==> config.mk <==
export PLATFORM = asap7
export DESIGN_NAME = mdu_alu_sequencer_flat
export DESIGN_NICKNAME = d
export VERILOG_FILES = /design/src/rtl/mdu_alu_sequencer_if.sv /design/src/rtl/mdu_alu_sequencer.sv /design/src/flat_wrapper.sv
export SDC_FILE = /design/constraint.sdc
export NUM_CORES = 1
export LEC_CHECK = 0
export BUFFER_PORTS_ARGS = -buffer_cell BUFx3_ASAP7_75t_R
export CAP_MARGIN = 10
export CORE_UTILIZATION = 35
export CORNER = TC
export DETAILED_ROUTE_END_ITERATION = 10
export PLACE_DENSITY = 0.64
export SLEW_MARGIN = 25
export SYNTH_ARGS = -nofsm -noshare
export SYNTH_HDL_FRONTEND = slang
export SYNTH_SLANG_ARGS = --single-unit
==> constraint.sdc <==
# times in ps, capacitances in fF
create_clock -name clk -period 1110 [get_ports clk]
set_clock_uncertainty 10 [all_clocks]
set_input_delay 55.5 -clock clk [delete_from_list [all_inputs] [get_ports clk]]
set_output_delay 55.5 -clock clk [all_outputs]
set_load 1 [all_outputs]
==> src/rtl/mdu_alu_sequencer_if.sv <==
// Bundle of the pipeline, shared-ALU and result signals of the multiply/divide sequencer.
// The master drives requests, the pipeline operands and the ALU result; the slave is the sequencer.
interface mdu_alu_sequencer_if #(
  parameter int WIDTH = 32
);
  logic             start;
  logic             op;
  logic [WIDTH-1:0] a;
  logic [WIDTH-1:0] b;
  logic [WIDTH-1:0] cpu_A;
  logic [WIDTH-1:0] cpu_B;
  logic [1:0]       cpu_ALUOp;
  logic [WIDTH-1:0] alu_result;
  logic [WIDTH-1:0] alu_A;
  logic [WIDTH-1:0] alu_B;
  logic [1:0]       alu_ALUOp;
  logic             busy;
  logic             done;
  logic [WIDTH-1:0] hi;
  logic [WIDTH-1:0] lo;

  modport master (
    output start, op, a, b, cpu_A, cpu_B, cpu_ALUOp, alu_result,
    input  alu_A, alu_B, alu_ALUOp, busy, done, hi, lo
  );

  modport slave (
    input  start, op, a, b, cpu_A, cpu_B, cpu_ALUOp, alu_result,
    output alu_A, alu_B, alu_ALUOp, busy, done, hi, lo
  );
endinterface

==> src/rtl/mdu_alu_sequencer.sv <==
// Multi-cycle unsigned MULTU/DIVU unit that borrows the pipeline's ALU for its add/subtract.
// One iteration per cycle; hi/lo are written only when an operation completes.
//
// state  | meaning
// S_IDLE | ALU passed through from pipeline, waiting for start
// S_MUL  | shift-add multiply iteration, ALU doing ADD
// S_DIV  | restoring divide iteration, ALU doing SUB
// S_DONE | result valid, done pulse, ALU passed through
module mdu_alu_sequencer #(
  parameter int WIDTH     = 32,
  parameter bit FAST_ZERO = 1'b1
) (
  input logic                clk,
  input logic                reset,
  mdu_alu_sequencer_if.slave bus
);
  localparam int CW = $clog2(WIDTH);
  localparam logic [CW-1:0] LAST = CW'(WIDTH - 1);

  typedef enum logic [1:0] {S_IDLE, S_MUL, S_DIV, S_DONE} state_t;

  state_t           r_state;
  state_t           w_next;
  logic [CW-1:0]    r_count;
  logic [WIDTH-1:0] r_acc_hi;
  logic [WIDTH-1:0] r_acc_lo;
  logic [WIDTH-1:0] r_opnd;
  logic [WIDTH-1:0] r_hi;
  logic [WIDTH-1:0] r_lo;

  logic             w_fast;
  logic             w_last;
  logic             w_mul_c;
  logic [WIDTH-1:0] w_mul_hi;
  logic [WIDTH-1:0] w_mul_lo;
  logic [WIDTH:0]   w_r33;
  logic             w_ge;
  logic [WIDTH-1:0] w_div_hi;
  logic [WIDTH-1:0] w_div_lo;

  assign w_fast = FAST_ZERO && (bus.op ? (bus.b == '0) : ((bus.a == '0) || (bus.b == '0)));
  assign w_last = (r_count == LAST);

  // Multiply step: carry out of P_hi + a is recovered from the wrapped sum.
  always_comb begin
    w_mul_c = (bus.alu_result < r_acc_hi);
    if (r_acc_lo[0]) begin
      {w_mul_hi, w_mul_lo} = {w_mul_c, bus.alu_result, r_acc_lo[WIDTH-1:1]};
    end else begin
      {w_mul_hi, w_mul_lo} = {1'b0, r_acc_hi, r_acc_lo[WIDTH-1:1]};
    end
  end

  // Divide step: when r33[32] is set the wrapped difference is already the remainder.
  always_comb begin
    w_r33    = {r_acc_hi, r_acc_lo[WIDTH-1]};
    w_ge     = w_r33[WIDTH] | (w_r33[WIDTH-1:0] >= r_opnd);
    w_div_hi = w_ge ? bus.alu_result : w_r33[WIDTH-1:0];
    w_div_lo = {r_acc_lo[WIDTH-2:0], w_ge};
  end

  always_ff @(posedge clk) begin
    if (reset) r_state <= S_IDLE;
    else       r_state <= w_next;
  end

  always_comb begin
    w_next = r_state;
    case (r_state)
      S_IDLE: if (bus.start) w_next = w_fast ? S_DONE : (bus.op ? S_DIV : S_MUL);
      S_MUL:  if (w_last) w_next = S_DONE;
      S_DIV:  if (w_last) w_next = S_DONE;
      S_DONE: w_next = S_IDLE;
      default: w_next = S_IDLE;
    endcase
  end

  always_ff @(posedge clk) begin
    if (reset) begin
      r_count  <= '0;
      r_acc_hi <= '0;
      r_acc_lo <= '0;
      r_opnd   <= '0;
      r_hi     <= '0;
      r_lo     <= '0;
    end else begin
      case (r_state)
        S_IDLE: begin
          if (bus.start) begin
            r_count  <= '0;
            r_acc_hi <= '0;
            r_acc_lo <= bus.op ? bus.a : bus.b;
            r_opnd   <= bus.op ? bus.b : bus.a;
            if (w_fast) begin
              r_hi <= bus.op ? bus.a : '0;
              r_lo <= bus.op ? '1 : '0;
            end
          end
        end
        S_MUL: begin
          r_acc_hi <= w_mul_hi;
          r_acc_lo <= w_mul_lo;
          r_count  <= r_count + 1'b1;
          if (w_last) begin
            r_hi <= w_mul_hi;
            r_lo <= w_mul_lo;
          end
        end
        S_DIV: begin
          r_acc_hi <= w_div_hi;
          r_acc_lo <= w_div_lo;
          r_count  <= r_count + 1'b1;
          if (w_last) begin
            r_hi <= w_div_hi;
            r_lo <= w_div_lo;
          end
        end
        default: ;
      endcase
    end
  end

  always_comb begin
    bus.busy      = (r_state != S_IDLE);
    bus.done      = (r_state == S_DONE);
    bus.hi        = r_hi;
    bus.lo        = r_lo;
    bus.alu_A     = bus.cpu_A;
    bus.alu_B     = bus.cpu_B;
    bus.alu_ALUOp = bus.cpu_ALUOp;
    case (r_state)
      S_MUL: begin
        bus.alu_A     = r_acc_hi;
        bus.alu_B     = r_opnd;
        bus.alu_ALUOp = 2'b00;
      end
      S_DIV: begin
        bus.alu_A     = w_r33[WIDTH-1:0];
        bus.alu_B     = r_opnd;
        bus.alu_ALUOp = 2'b01;
      end
      default: ;
    endcase
  end
endmodule

==> src/flat_wrapper.sv <==
// flat-port wrapper written by rule: the top's interface ports become plain ports
module mdu_alu_sequencer_flat 
#(
  parameter int WIDTH     = 32,
  parameter bit FAST_ZERO = 1'b1
)
  (clk, reset, bus_start, bus_op, bus_a, bus_b, bus_cpu_A, bus_cpu_B, bus_cpu_ALUOp, bus_alu_result, bus_alu_A, bus_alu_B, bus_alu_ALUOp, bus_busy, bus_done, bus_hi, bus_lo);
  mdu_alu_sequencer_if #(.WIDTH(WIDTH)) bus_i ();
  input logic clk;
  input logic reset;
  input wire logic [$bits(bus_i.start)-1:0] bus_start;
  input wire logic [$bits(bus_i.op)-1:0] bus_op;
  input wire logic [$bits(bus_i.a)-1:0] bus_a;
  input wire logic [$bits(bus_i.b)-1:0] bus_b;
  input wire logic [$bits(bus_i.cpu_A)-1:0] bus_cpu_A;
  input wire logic [$bits(bus_i.cpu_B)-1:0] bus_cpu_B;
  input wire logic [$bits(bus_i.cpu_ALUOp)-1:0] bus_cpu_ALUOp;
  input wire logic [$bits(bus_i.alu_result)-1:0] bus_alu_result;
  output wire logic [$bits(bus_i.alu_A)-1:0] bus_alu_A;
  output wire logic [$bits(bus_i.alu_B)-1:0] bus_alu_B;
  output wire logic [$bits(bus_i.alu_ALUOp)-1:0] bus_alu_ALUOp;
  output wire logic [$bits(bus_i.busy)-1:0] bus_busy;
  output wire logic [$bits(bus_i.done)-1:0] bus_done;
  output wire logic [$bits(bus_i.hi)-1:0] bus_hi;
  output wire logic [$bits(bus_i.lo)-1:0] bus_lo;
  assign bus_i.start = bus_start;
  assign bus_i.op = bus_op;
  assign bus_i.a = bus_a;
  assign bus_i.b = bus_b;
  assign bus_i.cpu_A = bus_cpu_A;
  assign bus_i.cpu_B = bus_cpu_B;
  assign bus_i.cpu_ALUOp = bus_cpu_ALUOp;
  assign bus_i.alu_result = bus_alu_result;
  assign bus_alu_A = bus_i.alu_A;
  assign bus_alu_B = bus_i.alu_B;
  assign bus_alu_ALUOp = bus_i.alu_ALUOp;
  assign bus_busy = bus_i.busy;
  assign bus_done = bus_i.done;
  assign bus_hi = bus_i.hi;
  assign bus_lo = bus_i.lo;
  mdu_alu_sequencer #(.WIDTH(WIDTH), .FAST_ZERO(FAST_ZERO)) u_core (.clk(clk), .reset(reset), .bus(bus_i));
endmodule
# --- Word-level counts from Yosys, hierarchy flattened ---
# Cells that the tools add are included.
totals:
  word_cells: 65
  inputBits: 166
  ff_bits: 167
op_classes:
  muxes: 32
  order_cmp: 2
  bitwise_logic: 1
  n_reduce_logical: 13
  add_sub_neg: 1
  n_eq_ne: 9
ops:
  columns: ["op", "count"]
  rows:
  - ["$mux 32", 18]
  - ["$pmux 32 s3", 4]
  - ["$logic_not 32->1", 2]
  - ["$pmux 32 s2", 1]
  - ["$ge 32x32->1", 1]
  - ["$lt 32x32->1", 1]
  - ["$pmux 5 s2", 1]
  - ["$mux 2", 4]
  - ["$ne 2x1->1 const B", 4]
  - ["$reduce_and 2->1", 4]
  - ["$pmux 2 s3", 1]
  - ["$add 5x1->5 const B", 1]
  - ["$eq 5x5->1 const B", 1]
  - ["$mux 5", 1]
  - ["$reduce_and 5->1", 1]
  - ["$eq 2x2->1 const B", 2]
  - ["$pmux 2 s2", 1]
  - ["$reduce_bool 2->1", 2]
  - ["$reduce_bool 3->1", 1]
  - ["$eq 2x1->1 const B", 1]
  - ["$logic_not 2->1", 1]
  - ["$ne 2x2->1 const B", 1]
  - ["$reduce_or 2->1", 1]
  - ["$logic_or 1x1->1", 1]
  - ["2 further kinds", 2]

# --- Logic depth before layout (Yosys ltp) ---
# Gate-level depths: netlist of run 1.
logic_depth:
  depth_word: 6
  depth_mapped: 12
  ltp_nobuf: 9

# --- Worst setup path after synthesis of run 1 ---
# OpenSTA, ideal clock, no wires.
synth_path:
  path_kind: "input -> register"
  from: "input bus_a[4]"
  to: "register u_core.r_lo[0] (netlist: u_core.bus.lo[0])"
  path_stages: 12
  t_arrival_ps: 389.8
  n_path_buf: 3
  path_slack_ps: 692.4
  t_required_ps: 1082.2
  path_cell_list: "OR4x1 > OR5x1 > OR4x1 > OR4x1 > OR4x1 > AND4x2 > OR2x2 > BUFx6f > BUFx12f > BUFx12f > AOI21x1 > OA21x2"
synth_via:
  elab_chain_len: 5
synth_rtl:
  columns: ["item", "line", "text"]
  rows:
  - ["from (decl)", "flat_wrapper.sv:13", "input wire logic [$bits(bus_i.a)-1:0] bus_a;"]
  - ["$logic_not 32->1", "mdu_alu_sequencer.sv:41", "assign w_fast = FAST_ZERO && (bus.op ? (bus.b == '0) : ((bus.a == '0) || (bus.b == '0)));"]
  - ["$logic_or 1x1->1", "mdu_alu_sequencer.sv:41", null]
  - ["$mux 1", "mdu_alu_sequencer.sv:41", null]
  - ["$ne 2x1->1 (no source line)", null, null]
  - ["$reduce_and 5->1 (no source line)", null, null]
  - ["to (signal assigned)", "mdu_alu_sequencer.sv:96", "r_lo <= bus.op ? '1 : '0;"]
  - ["to (signal assigned)", "mdu_alu_sequencer.sv:106", "r_lo <= w_mul_lo;"]
  - ["to (signal assigned)", "mdu_alu_sequencer.sv:115", "r_lo <= w_div_lo;"]
  - ["to (decl)", "mdu_alu_sequencer.sv:29", "logic [WIDTH-1:0] r_lo;"]
# Every way passes these cells.
# A chain may end at the register's enable or synchronous reset.

# --- Final worst setup path of run 1 ---
layout_path:
  from: "register u_core.r_state[0]"
  to: "register u_core.r_hi[25] (netlist: u_core.bus.hi[25])"
layout_via:
  elab_chain_len: 3
  elab_cells_between_ends: 10
layout_rtl:
  columns: ["item", "line", "text"]
  rows:
  - ["from (decl)", "mdu_alu_sequencer.sv:22", "state_t r_state;"]
  - ["from (signal assigned)", "mdu_alu_sequencer.sv:64", "else r_state <= w_next;"]
  - ["$eq 2x2->1 (tied with other cells)", "mdu_alu_sequencer.sv:87", "case (r_state)"]
  - ["$ne 2x1->1 (no source line) (tied with other cells)", null, null]
  - ["$reduce_and 5->1 (no source line)", null, null]
  - ["to (signal assigned)", "mdu_alu_sequencer.sv:95", "r_hi <= bus.op ? bus.a : '0;"]
  - ["to (signal assigned)", "mdu_alu_sequencer.sv:105", "r_hi <= w_mul_hi;"]
  - ["to (signal assigned)", "mdu_alu_sequencer.sv:114", "r_hi <= w_div_hi;"]
  - ["to (decl)", "mdu_alu_sequencer.sv:28", "logic [WIDTH-1:0] r_hi;"]
# Several ways; a longest one is shown, not always the timed one.

==> results of run 1 <==
[flip-flops by register name, summed over array words and instances, names as in the netlist]
register and cells:
u_core.bus.hi 32, u_core.bus.lo 32, u_core.r_acc_hi 32, u_core.r_acc_lo 32, u_core.r_count 5, u_core.r_opnd 32, u_core.r_state 2
[kinds of logic after synthesis]
kind of cell / count (synthesis) / synth area share
compound gates: 691 / 0.433
xor+xnor: 35 / 0.0291
fa+ha+maj: 13 / 0.00883
buf+inv: 312 / 0.102
flops: 167 / 0.252
simple gates: 380 / 0.175
[cells in the final DEF, fill, tap and decap left out, types with 2 or more instances in the layout]
cell type	synthesis	final
BUFx6f	6	14
BUFx16f	0	19
OA22x2	35	35
AND5x1	3	3
AND2x2	47	47
OAI22x1	6	6
AND3x1	75	75
NOR2x1	64	64
OR5x1	7	7
INVx5	0	2
XOR2x2	15	15
BUFx12f	3	3
DFFHQNx1	167	166
AOI21x1	71	71
OR2x2	7	7
OAI21x1	4	4
AOI22x1	7	7
BUFx10	0	4
OR3x1	15	15
INVx2	0	3
INVx3	0	3
OA21x2	105	105
AO22x1	8	8
OA211x2	177	177
BUFx2	145	5
XNOR2x2	20	20
AO221x1	35	35
MAJx2	13	13
NAND2x1	141	141
OR4x1	13	13
BUFx4f	0	3
INVx1	145	142
AND4x1	7	7
AO21x1	140	140
BUFx3	12	307
AOI211x1	97	97
OA222x2	3	3
[cell type report]
class,instances,area [sq um]
Tap cell,172,5.02
Inverter,145,6.39
Sequential cell,167,48.7
Clock buffer,27,6.43
Fill cell,2759,321
Multi-Input combinational cell,1119,125
Timing Repair Buffer,330,31.5
Clock inverter,5,0.423
[power groups by stage]
stage | clock network (mW) | logic, mW | registers, mW
2_1_floorplan | 0 | 0.791 | 0.393
3_3_place_gp | 0 | 0.926 | 0.439
3_5_place_dp | 0 | 0.962 | 0.440
4_1_cts | 0.200 | 0.965 | 0.434
5_1_grt | 0.205 | 1.03 | 0.441
6_report | 0.198 | 0.986 | 0.435
[critical path: stages (launching register included)]
cell,delay [ps]
DFFHQNx3,117
INVx2,18
BUFx3,25
NAND2x1,10
BUFx3,50
NAND2x1,25
BUFx3,63
AO21x1,42
OR2x2,42
BUFx3,79
AO221x1,50
OA21x2,22
[final timing paths]
kind | from | endpoint | slack, ps | cells after the start
worst max-delay path | u_core.r_state[0] | u_core.bus.hi[25] | 496 | 11
worst min-delay path | bus_b[29] | u_core.r_opnd[29] | 9 | 4
worst max register to register | u_core.r_state[0] | u_core.bus.hi[25] | 496 | 11
worst min register to register | u_core.bus.lo[15] | u_core.bus.lo[15] | 48 | 1
[routing by layer]
layer / routed length (um) / part of all wire / vias to the layer above
M1: - / - / 6140
M2: 2390 / 0.39 / 9181
M3: 2610 / 0.43 / 1344
M4: 821 / 0.13 / 243
M5: 282 / 0.046 / 4
M6: 0 / 0 / 0
M7: 0 / 0 / -
[cell usage after synthesis (15+ instances only)]
cell type / instances
OA21x2: 105
XOR2x2: 15
NOR2x1: 64
INVx1: 145
OA211x2: 177
AOI21x1: 71
NAND2x1: 141
XNOR2x2: 20
AO21x1: 140
BUFx2: 145
DFFHQNx1: 167
OA22x2: 35
AND2x2: 47
AOI211x1: 97
OR3x1: 15
AND3x1: 75
AO221x1: 35
==> impl_metrics.ini, run 1 <==
[outcome]
outcome = complete, no violations

[sta]
finalCriticalPeriod_ps = 614
finalSetupViolCount = 0
hold_viol_final = 0
worstMarginPinSlew_ps = 254
maxSlewHeadroom = 0.206
hold_ws_ps = 8.66
fin_ws_ps = 496
period_share = 0.553
slew_violations = 0
tns_ps = 0
fmax_ghz = 1.63
rsz0062_at_grt = false

[clocking]
post-cts-setup-buffers = 0
worstSkewPairLatency_ps = 82
cts_resized = 0
cts_buffer_depth = 2
cts_buffers = 17
cts_root_buf = BUFx8
cts_tree = done
cts-htree-levels = 4
ctsHoldBuffers = 0
cts.sinks = 167
clkTransAtPathRegs_ps = 13

[grt]
grt_overflow_total = 0
grt_use_total = 0.110
grt_use_m2 = 0.265
grt_pass1_vias = 14600
grt_max_degree = 98
top_usage_layer = M2
grt_pass1_wl_mm = 8.79
use_m4 = 0.0465
m3_usage = 0.193

[flow_run]
max_cap_violations = 0

[synth]
netlist_area_sq_um = 193
yosysSeqAreaShare = 0.252
syn_nets = 1764
ys_top_cells_by_area = DFFHQNx1 (25%), OA211x2 (11%), AOI211x1 (8.8%), NAND2x1 (6.4%), AO21x1 (6.3%)
ys_warn_count = 1
syn_inst = 1598
synth_seq_cells = 167
yosysTopAreaCellShare = 0.252
syn_area_per_cell_sq_um = 0.121
synthDistinctLibCells = 36
synthFlopType = DFFHQNx1
yosysTopAreaCell = DFFHQNx1
async_flop_share = 0

[setup_path]
start_kind = flop
path_class = reg -> reg
critPathArrivalTime_ps = 671
critPathMaxFanout = 54
end_kind = flop
worst_ep_required_time_ps = 1167

[finish]
area_growth_pct = 15.6
drive_gt1_frac = 0.442
stdcell_area_sq_um = 223
nNetsFinal = 1946
fin_cells = 1965
final_core_util = 0.410
diodes = 0

[pwr]
cell_internal_pwr_uw = 953
ir_drop_mv = 1.81
pwr-share-clk = 0.123
power_mw = 1.62
p_leak_nw = 197
seq_power_share = 0.269
power_density_nw_per_um2 = 7250
combPwrFrac = 0.609
switchingPower_uw = 666
p_sw_frac = 0.411

[floorplanning]
rows = 86
die_h_um = 25.5
fp.dieW_um = 25.5
initial_utilization = 0.355
core_sq_um = 544
die_area_sq_um = 650
num_io_pins = 298

[placement]
port_buffers = 297
pre_cts_slack_ps = 343
hpwl_mm = 4.54
placed_area_sq_um = 214
dpl.cell_count = 1924
gp_congestion = 0.596

[drt]
finalWirelength_mm = 6.10
drtIter0Drc = 428
vias = 16900
drtAntennaViolNets = 0
via_per_inst = 8.61
wl_per_cell_um = 3.10
dr.pass1.iters = 4
drc = 0

[worst_hold_path]
min_path_type = in -> reg
No activity file was read; power rests on OpenSTA's default activity.
==> run 2, diff against run 1 <==
clock period = 590 ps   (was 1110 ps; I/O delays follow)
==> run 2 against run 1 <==
  * Total power up 89%
  * Clock power increased by 100%
  * Combinational power up 86%
  * Final area up 3.2%
  * First-iteration DRC count grew 8.9%
  * Via count rose by 2.3%
  * Final cell count up 5.1%
  * Routed wire length increased by 0.87%
  * Die area unchanged
  * Hold slack got worse by 5.5 ps
==> impl_metrics.ini, run 2 (synthesis gave the netlist of run 1 again) <==
[outcome]
outcome = complete, no violations

[clocking]
post-cts-setup-buffers = 0
cts.sinks = 167
cts_root_buf = BUFx8
cts_buffer_depth = 2
worstSkewPairLatency_ps = 81
cts_buffers = 17
clkTransAtPathRegs_ps = 14
cts_tree = done
cts-htree-levels = 4

[sta]
maxSlewHeadroom = 0.297
rsz0062_at_grt = false
hold_viol_final = 0
period_share = 0.876
slew_violations = 0
finalSetupViolCount = 0
worstMarginPinSlew_ps = 225
finalCriticalPeriod_ps = 517
tns_ps = 0
fmax_ghz = 1.94

[finish]
diodes = 0
stdcell_area_sq_um = 230
drive_gt1_frac = 0.471
area_growth_pct = 19.2
final_common_cell = BUFx3
final_cell_mix = BUFx3 (314), OA211x2 (177), DFFHQNx1 (166), INVx1 (142), NAND2x1 (141)
nNetsFinal = 2047

[setup_path]
start_kind = flop
worst_ep_required_time_ps = 551
end_kind = output port
critPathArrivalTime_ps = 477
path_class = reg -> out
worst_r2r_endpoint = u_core.bus.hi[31]
timing.rr.start = u_core.r_acc_hi[18]
reg2reg_depth = 10
r2r_slack_ps = 112
critPathMaxFanout = 43

[drt]
wl_per_cell_um = 2.98
via_per_inst = 8.37
drc = 0
vias = 17300
drtAntennaViolNets = 0
finalWirelength_mm = 6.15
drtIter0Drc = 466
dr.pass1.iters = 4

[placement]
placed_area_sq_um = 213
port_buffers = 297
gp_congestion = 0.586
hpwl_mm = 4.55

[pwr]
switchingPower_mw = 1.26
combPwrFrac = 0.600
p_sw_frac = 0.412
power_density_nw_per_um2 = 13300
cell_internal_pwr_mw = 1.80
seq_power_share = 0.268
pwr-share-clk = 0.132
p_leak_nw = 203
ir_drop_mv = 3.38

[floorplanning]
fp.dieW_um = 25.5
die_area_sq_um = 650
core_sq_um = 544
initial_utilization = 0.355
die_h_um = 25.5
rows = 86
num_io_pins = 298

[grt]
grt_overflow_total = 0
grt_pass1_vias = 15400
grt_use_total = 0.110
grt_max_degree = 98
grt_pass1_wl_mm = 8.94

[worst_hold_path]
hold_end = u_core.r_opnd[0]
min_path_type = in -> reg
hp-start = bus_b[0]
hold_depth = 5

[flow_run]
max_cap_violations = 0
[run 2: stage by stage]
| step | hold WS, ps | setup WS, ps | utilization | power (mW) | instances |
|---|---|---|---|---|---|
| after global routing | 0.304 | 48.2 | 0.423 | 3.15 | 2066 |
| after CTS | 0.0514 | 70.1 | 0.420 | 3.02 | 2062 |
| after detailed placement | 48.0 | 103 | 0.392 | 2.59 | 1924 |
| after global placement | 48.0 | 109 | 0.392 | 2.58 | 1922 |
| final | 3.18 | 73.3 | 0.423 | 3.05 | 2066 |
| after floorplan | 46.4 | 179 | - | 2.23 | 1598 |
[run 2: power groups by stage]
stage	clock network (mW)	logic [mW]	registers, mW
final	0.404	1.83	0.818
after CTS	0.408	1.80	0.817
after global placement	0	1.75	0.827
after floorplan	0	1.49	0.739
after global routing	0.416	1.91	0.830
after detailed placement	0	1.77	0.827
[run 2: what timing repair did]
item / 4_1_cts / 5_1_grt
hold endpoints to repair: 73 / 0
gates resized for setup: 0 / 0
hold buffers: 106 / 0
[run 2: how the worst max path moves through the flow]
stage,slack [ps],cells past startpoint,endpoint,startpoint
floorplan,179,11,u_core.r_acc_hi[22],u_core.r_acc_hi[16]
global route,48,6,bus_alu_B[27],u_core.r_state[0]
CTS,70,6,bus_alu_B[27],u_core.r_state[0]
detailed placement,103,11,u_core.bus.hi[4],bus_a[15]
global placement,109,11,u_core.bus.hi[7],bus_a[15]
finish,73,6,bus_alu_B[27],u_core.r_state[0]
[run 2: metal layers]
metal / GRT usage / wire length, um / up-vias
M5: 0.0320 / 251 / 0
M2: 0.263 / 2410 / 9385
M7: 0 / 0 / -
M4: 0.0432 / 779 / 225
M3: 0.203 / 2710 / 1347
M1: - / - / 6342
M6: 0 / 0 / 0
[run 2: cell type report]
type                    count  area [sq um]
clock buffers              25          6.88
well taps                 172          5.02
fillers                  2769           314
inverters                 145          6.39
repair buffers            431          37.7
multi-input cells        1119           125
flip-flops and latches    167          48.7
clock inverters             7         0.816
[run 2: critical path: stages, from the launching register on]
cell,delay (ps)
DFFHQNx3,108
INVx2,19
NAND2x1,40
AND2x2,118
BUFx3,59
AO21x1,26
BUFx3,18
==> run 3, diff against run 2 <==
BUFFER_PORTS_ARGS = unset   (was -buffer_cell BUFx3_ASAP7_75t_R)
CELL_PAD_IN_SITES_DETAIL_PLACEMENT = 0   (was unset)
CELL_PAD_IN_SITES_GLOBAL_PLACEMENT = 2   (was unset)
DONT_BUFFER_PORTS = 1   (was unset)
PLACE_DENSITY = 0.82   (was 0.64)
==> run 3 against run 2 <==
  * Hold slack improved by 1.4 ps
  * First-iteration DRC count grew 6.7%
  * Utilization shrank 1.7 points
  * Flip-flop and latch count unchanged
  * Global-route usage up 0.99 points
  * Largest power group unchanged
  * Count of clock-buffer cells in the layout fell by 2
  * Combinational power decreased by 5%
  * Register-to-register slack lost 44 ps
  * Die area unchanged
  * Routed wire length is 8.7% higher
  * Critical path type unchanged
  * Fmax fell by 3.6%
==> impl_metrics.ini, run 3 (synthesis gave the netlist of run 1 again) <==
[finish]
area_growth_pct = 14.3
final_cell_mix = BUFx2 (301), OA211x2 (177), DFFHQNx1 (166), INVx1 (142), NAND2x1 (141)
final_common_cell = BUFx2
fin_cells = 1969
fillCellCount = 2856
diodes = 0
drive_gt1_frac = 0.443
multiInputGateArea_sq_um = 125
seqCellArea_sq_um = 48.7
stdcell_area_sq_um = 221
final_core_util = 0.406
nNetsFinal = 1950

[setup_path]
end_kind = output port
critPathMaxFanout = 41
timing.rr.start = u_core.r_state[0]
reg2reg_depth = 10
r2r_slack_ps = 68
worst_ep_required_time_ps = 551
path_class = reg -> out
start_kind = flop
worst_r2r_endpoint = u_core.bus.hi[31]
critPathArrivalTime_ps = 496

[grt]
grt_use_total = 0.120
use_m4 = 0.0571
grt_overflow_total = 0
grt_pass1_wl_mm = 9.47
grt_max_degree = 168
top_usage_layer = M2
grt_pass1_vias = 15400
grt_use_m2 = 0.281
m3_usage = 0.216

[outcome]
outcome = complete, no violations

[clocking]
cts.sinks = 167
worstSkewPairLatency_ps = 83
clkTransAtPathRegs_ps = 15
cts_buffer_depth = 2
cts-htree-levels = 4
cts_root_buf = BUFx8
cts_tree = done
cts_buffers = 17

[pwr]
p_leak_nw = 191
power_mw = 2.99
ir_drop_mv = 4.34
power_density_nw_per_um2 = 13500

[floorplanning]
die_h_um = 25.5
die_area_sq_um = 650
rows = 86
core_sq_um = 544
initial_utilization = 0.355
fp.dieW_um = 25.5
num_io_pins = 298

[drt]
via_per_inst = 8.73
wl_per_cell_um = 3.40
drtIter0Drc = 497
drc = 0
vias = 17200
dr.pass1.iters = 4
drtAntennaViolNets = 0
finalWirelength_mm = 6.69

[worst_hold_path]
hold_end = u_core.r_acc_hi[20]
hp-start = bus_alu_result[21]
hold_depth = 4
min_path_type = in -> reg

[placement]
gp_congestion = 0.597
hpwl_mm = 4.48
port_buffers = 0
placed_area_sq_um = 187
pre_cts_slack_ps = 115
dpl.cell_count = 1626

[sta]
fin_ws_ps = 54.1
rsz0062_at_grt = false
fmax_ghz = 1.87
finalSetupViolCount = 0
period_share = 0.908
tns_ps = 0
maxSlewHeadroom = 0.322
slew_violations = 0
worstMarginPinSlew_ps = 217
finalCriticalPeriod_ps = 536
hold_viol_final = 0
hold_ws_ps = 4.54

[flow_run]
max_cap_violations = 0
==> run 3: layout make-up <==
type / count / area share
timing repair buffer: 334 / 0.126
sequential: 167 / 0.221
inverter: 145 / 0.0289
tap: 172 / 0.0227
clock buffer: 23 / 0.0322
multi-input combinational: 1119 / 0.565
clock inverter: 9 / 0.00482
==> run 3: timing repair <==
action / 4_1_cts / 5_1_grt
hold buffers: 300 / 1
setup buffers: 0 / 0
hold endpoints to repair: 167 / 24
==> run 3: per-layer routing <==
layer  wire, um  vias up
M3         2870     1462
M1            -     6148
M4          968      258
M2         2540     9306
M6           14        6
M5          282       18
M7           16        -
==> run 3: worst max path at each step <==
| stage | from | end | slack (ps) | cells past startpoint |
|---|---|---|---|---|
| after CTS | u_core.r_state[0] | bus_alu_B[21] | 45 | 7 |
| final | u_core.r_state[0] | bus_alu_B[22] | 54 | 7 |
| after global placement | bus_a[4] | u_core.bus.lo[30] | 121 | 10 |
| after detailed placement | bus_a[4] | u_core.bus.lo[11] | 115 | 10 |
| after global routing | u_core.r_state[0] | bus_alu_B[27] | 36 | 7 |
| after floorplan | u_core.r_acc_hi[16] | u_core.r_acc_hi[22] | 179 | 11 |
==> run 3: power breakdown <==
group | internal (mW) | total, mW | leakage, nW | switching, mW
logic | 0.849 | 1.73 | 141 | 0.885
registers | 0.616 | 0.825 | 37.7 | 0.209
clock network | 0.266 | 0.430 | 12.3 | 0.164
==> run 3: worst max-delay path, cell delays in order, from the launching register on <==
cell	delay [ps]
DFFHQNx3	112
INVx2	19
NAND2x1	20
BUFx3	56
AND2x2	96
BUFx6f	52
NOR2x1	22
AO21x1	29
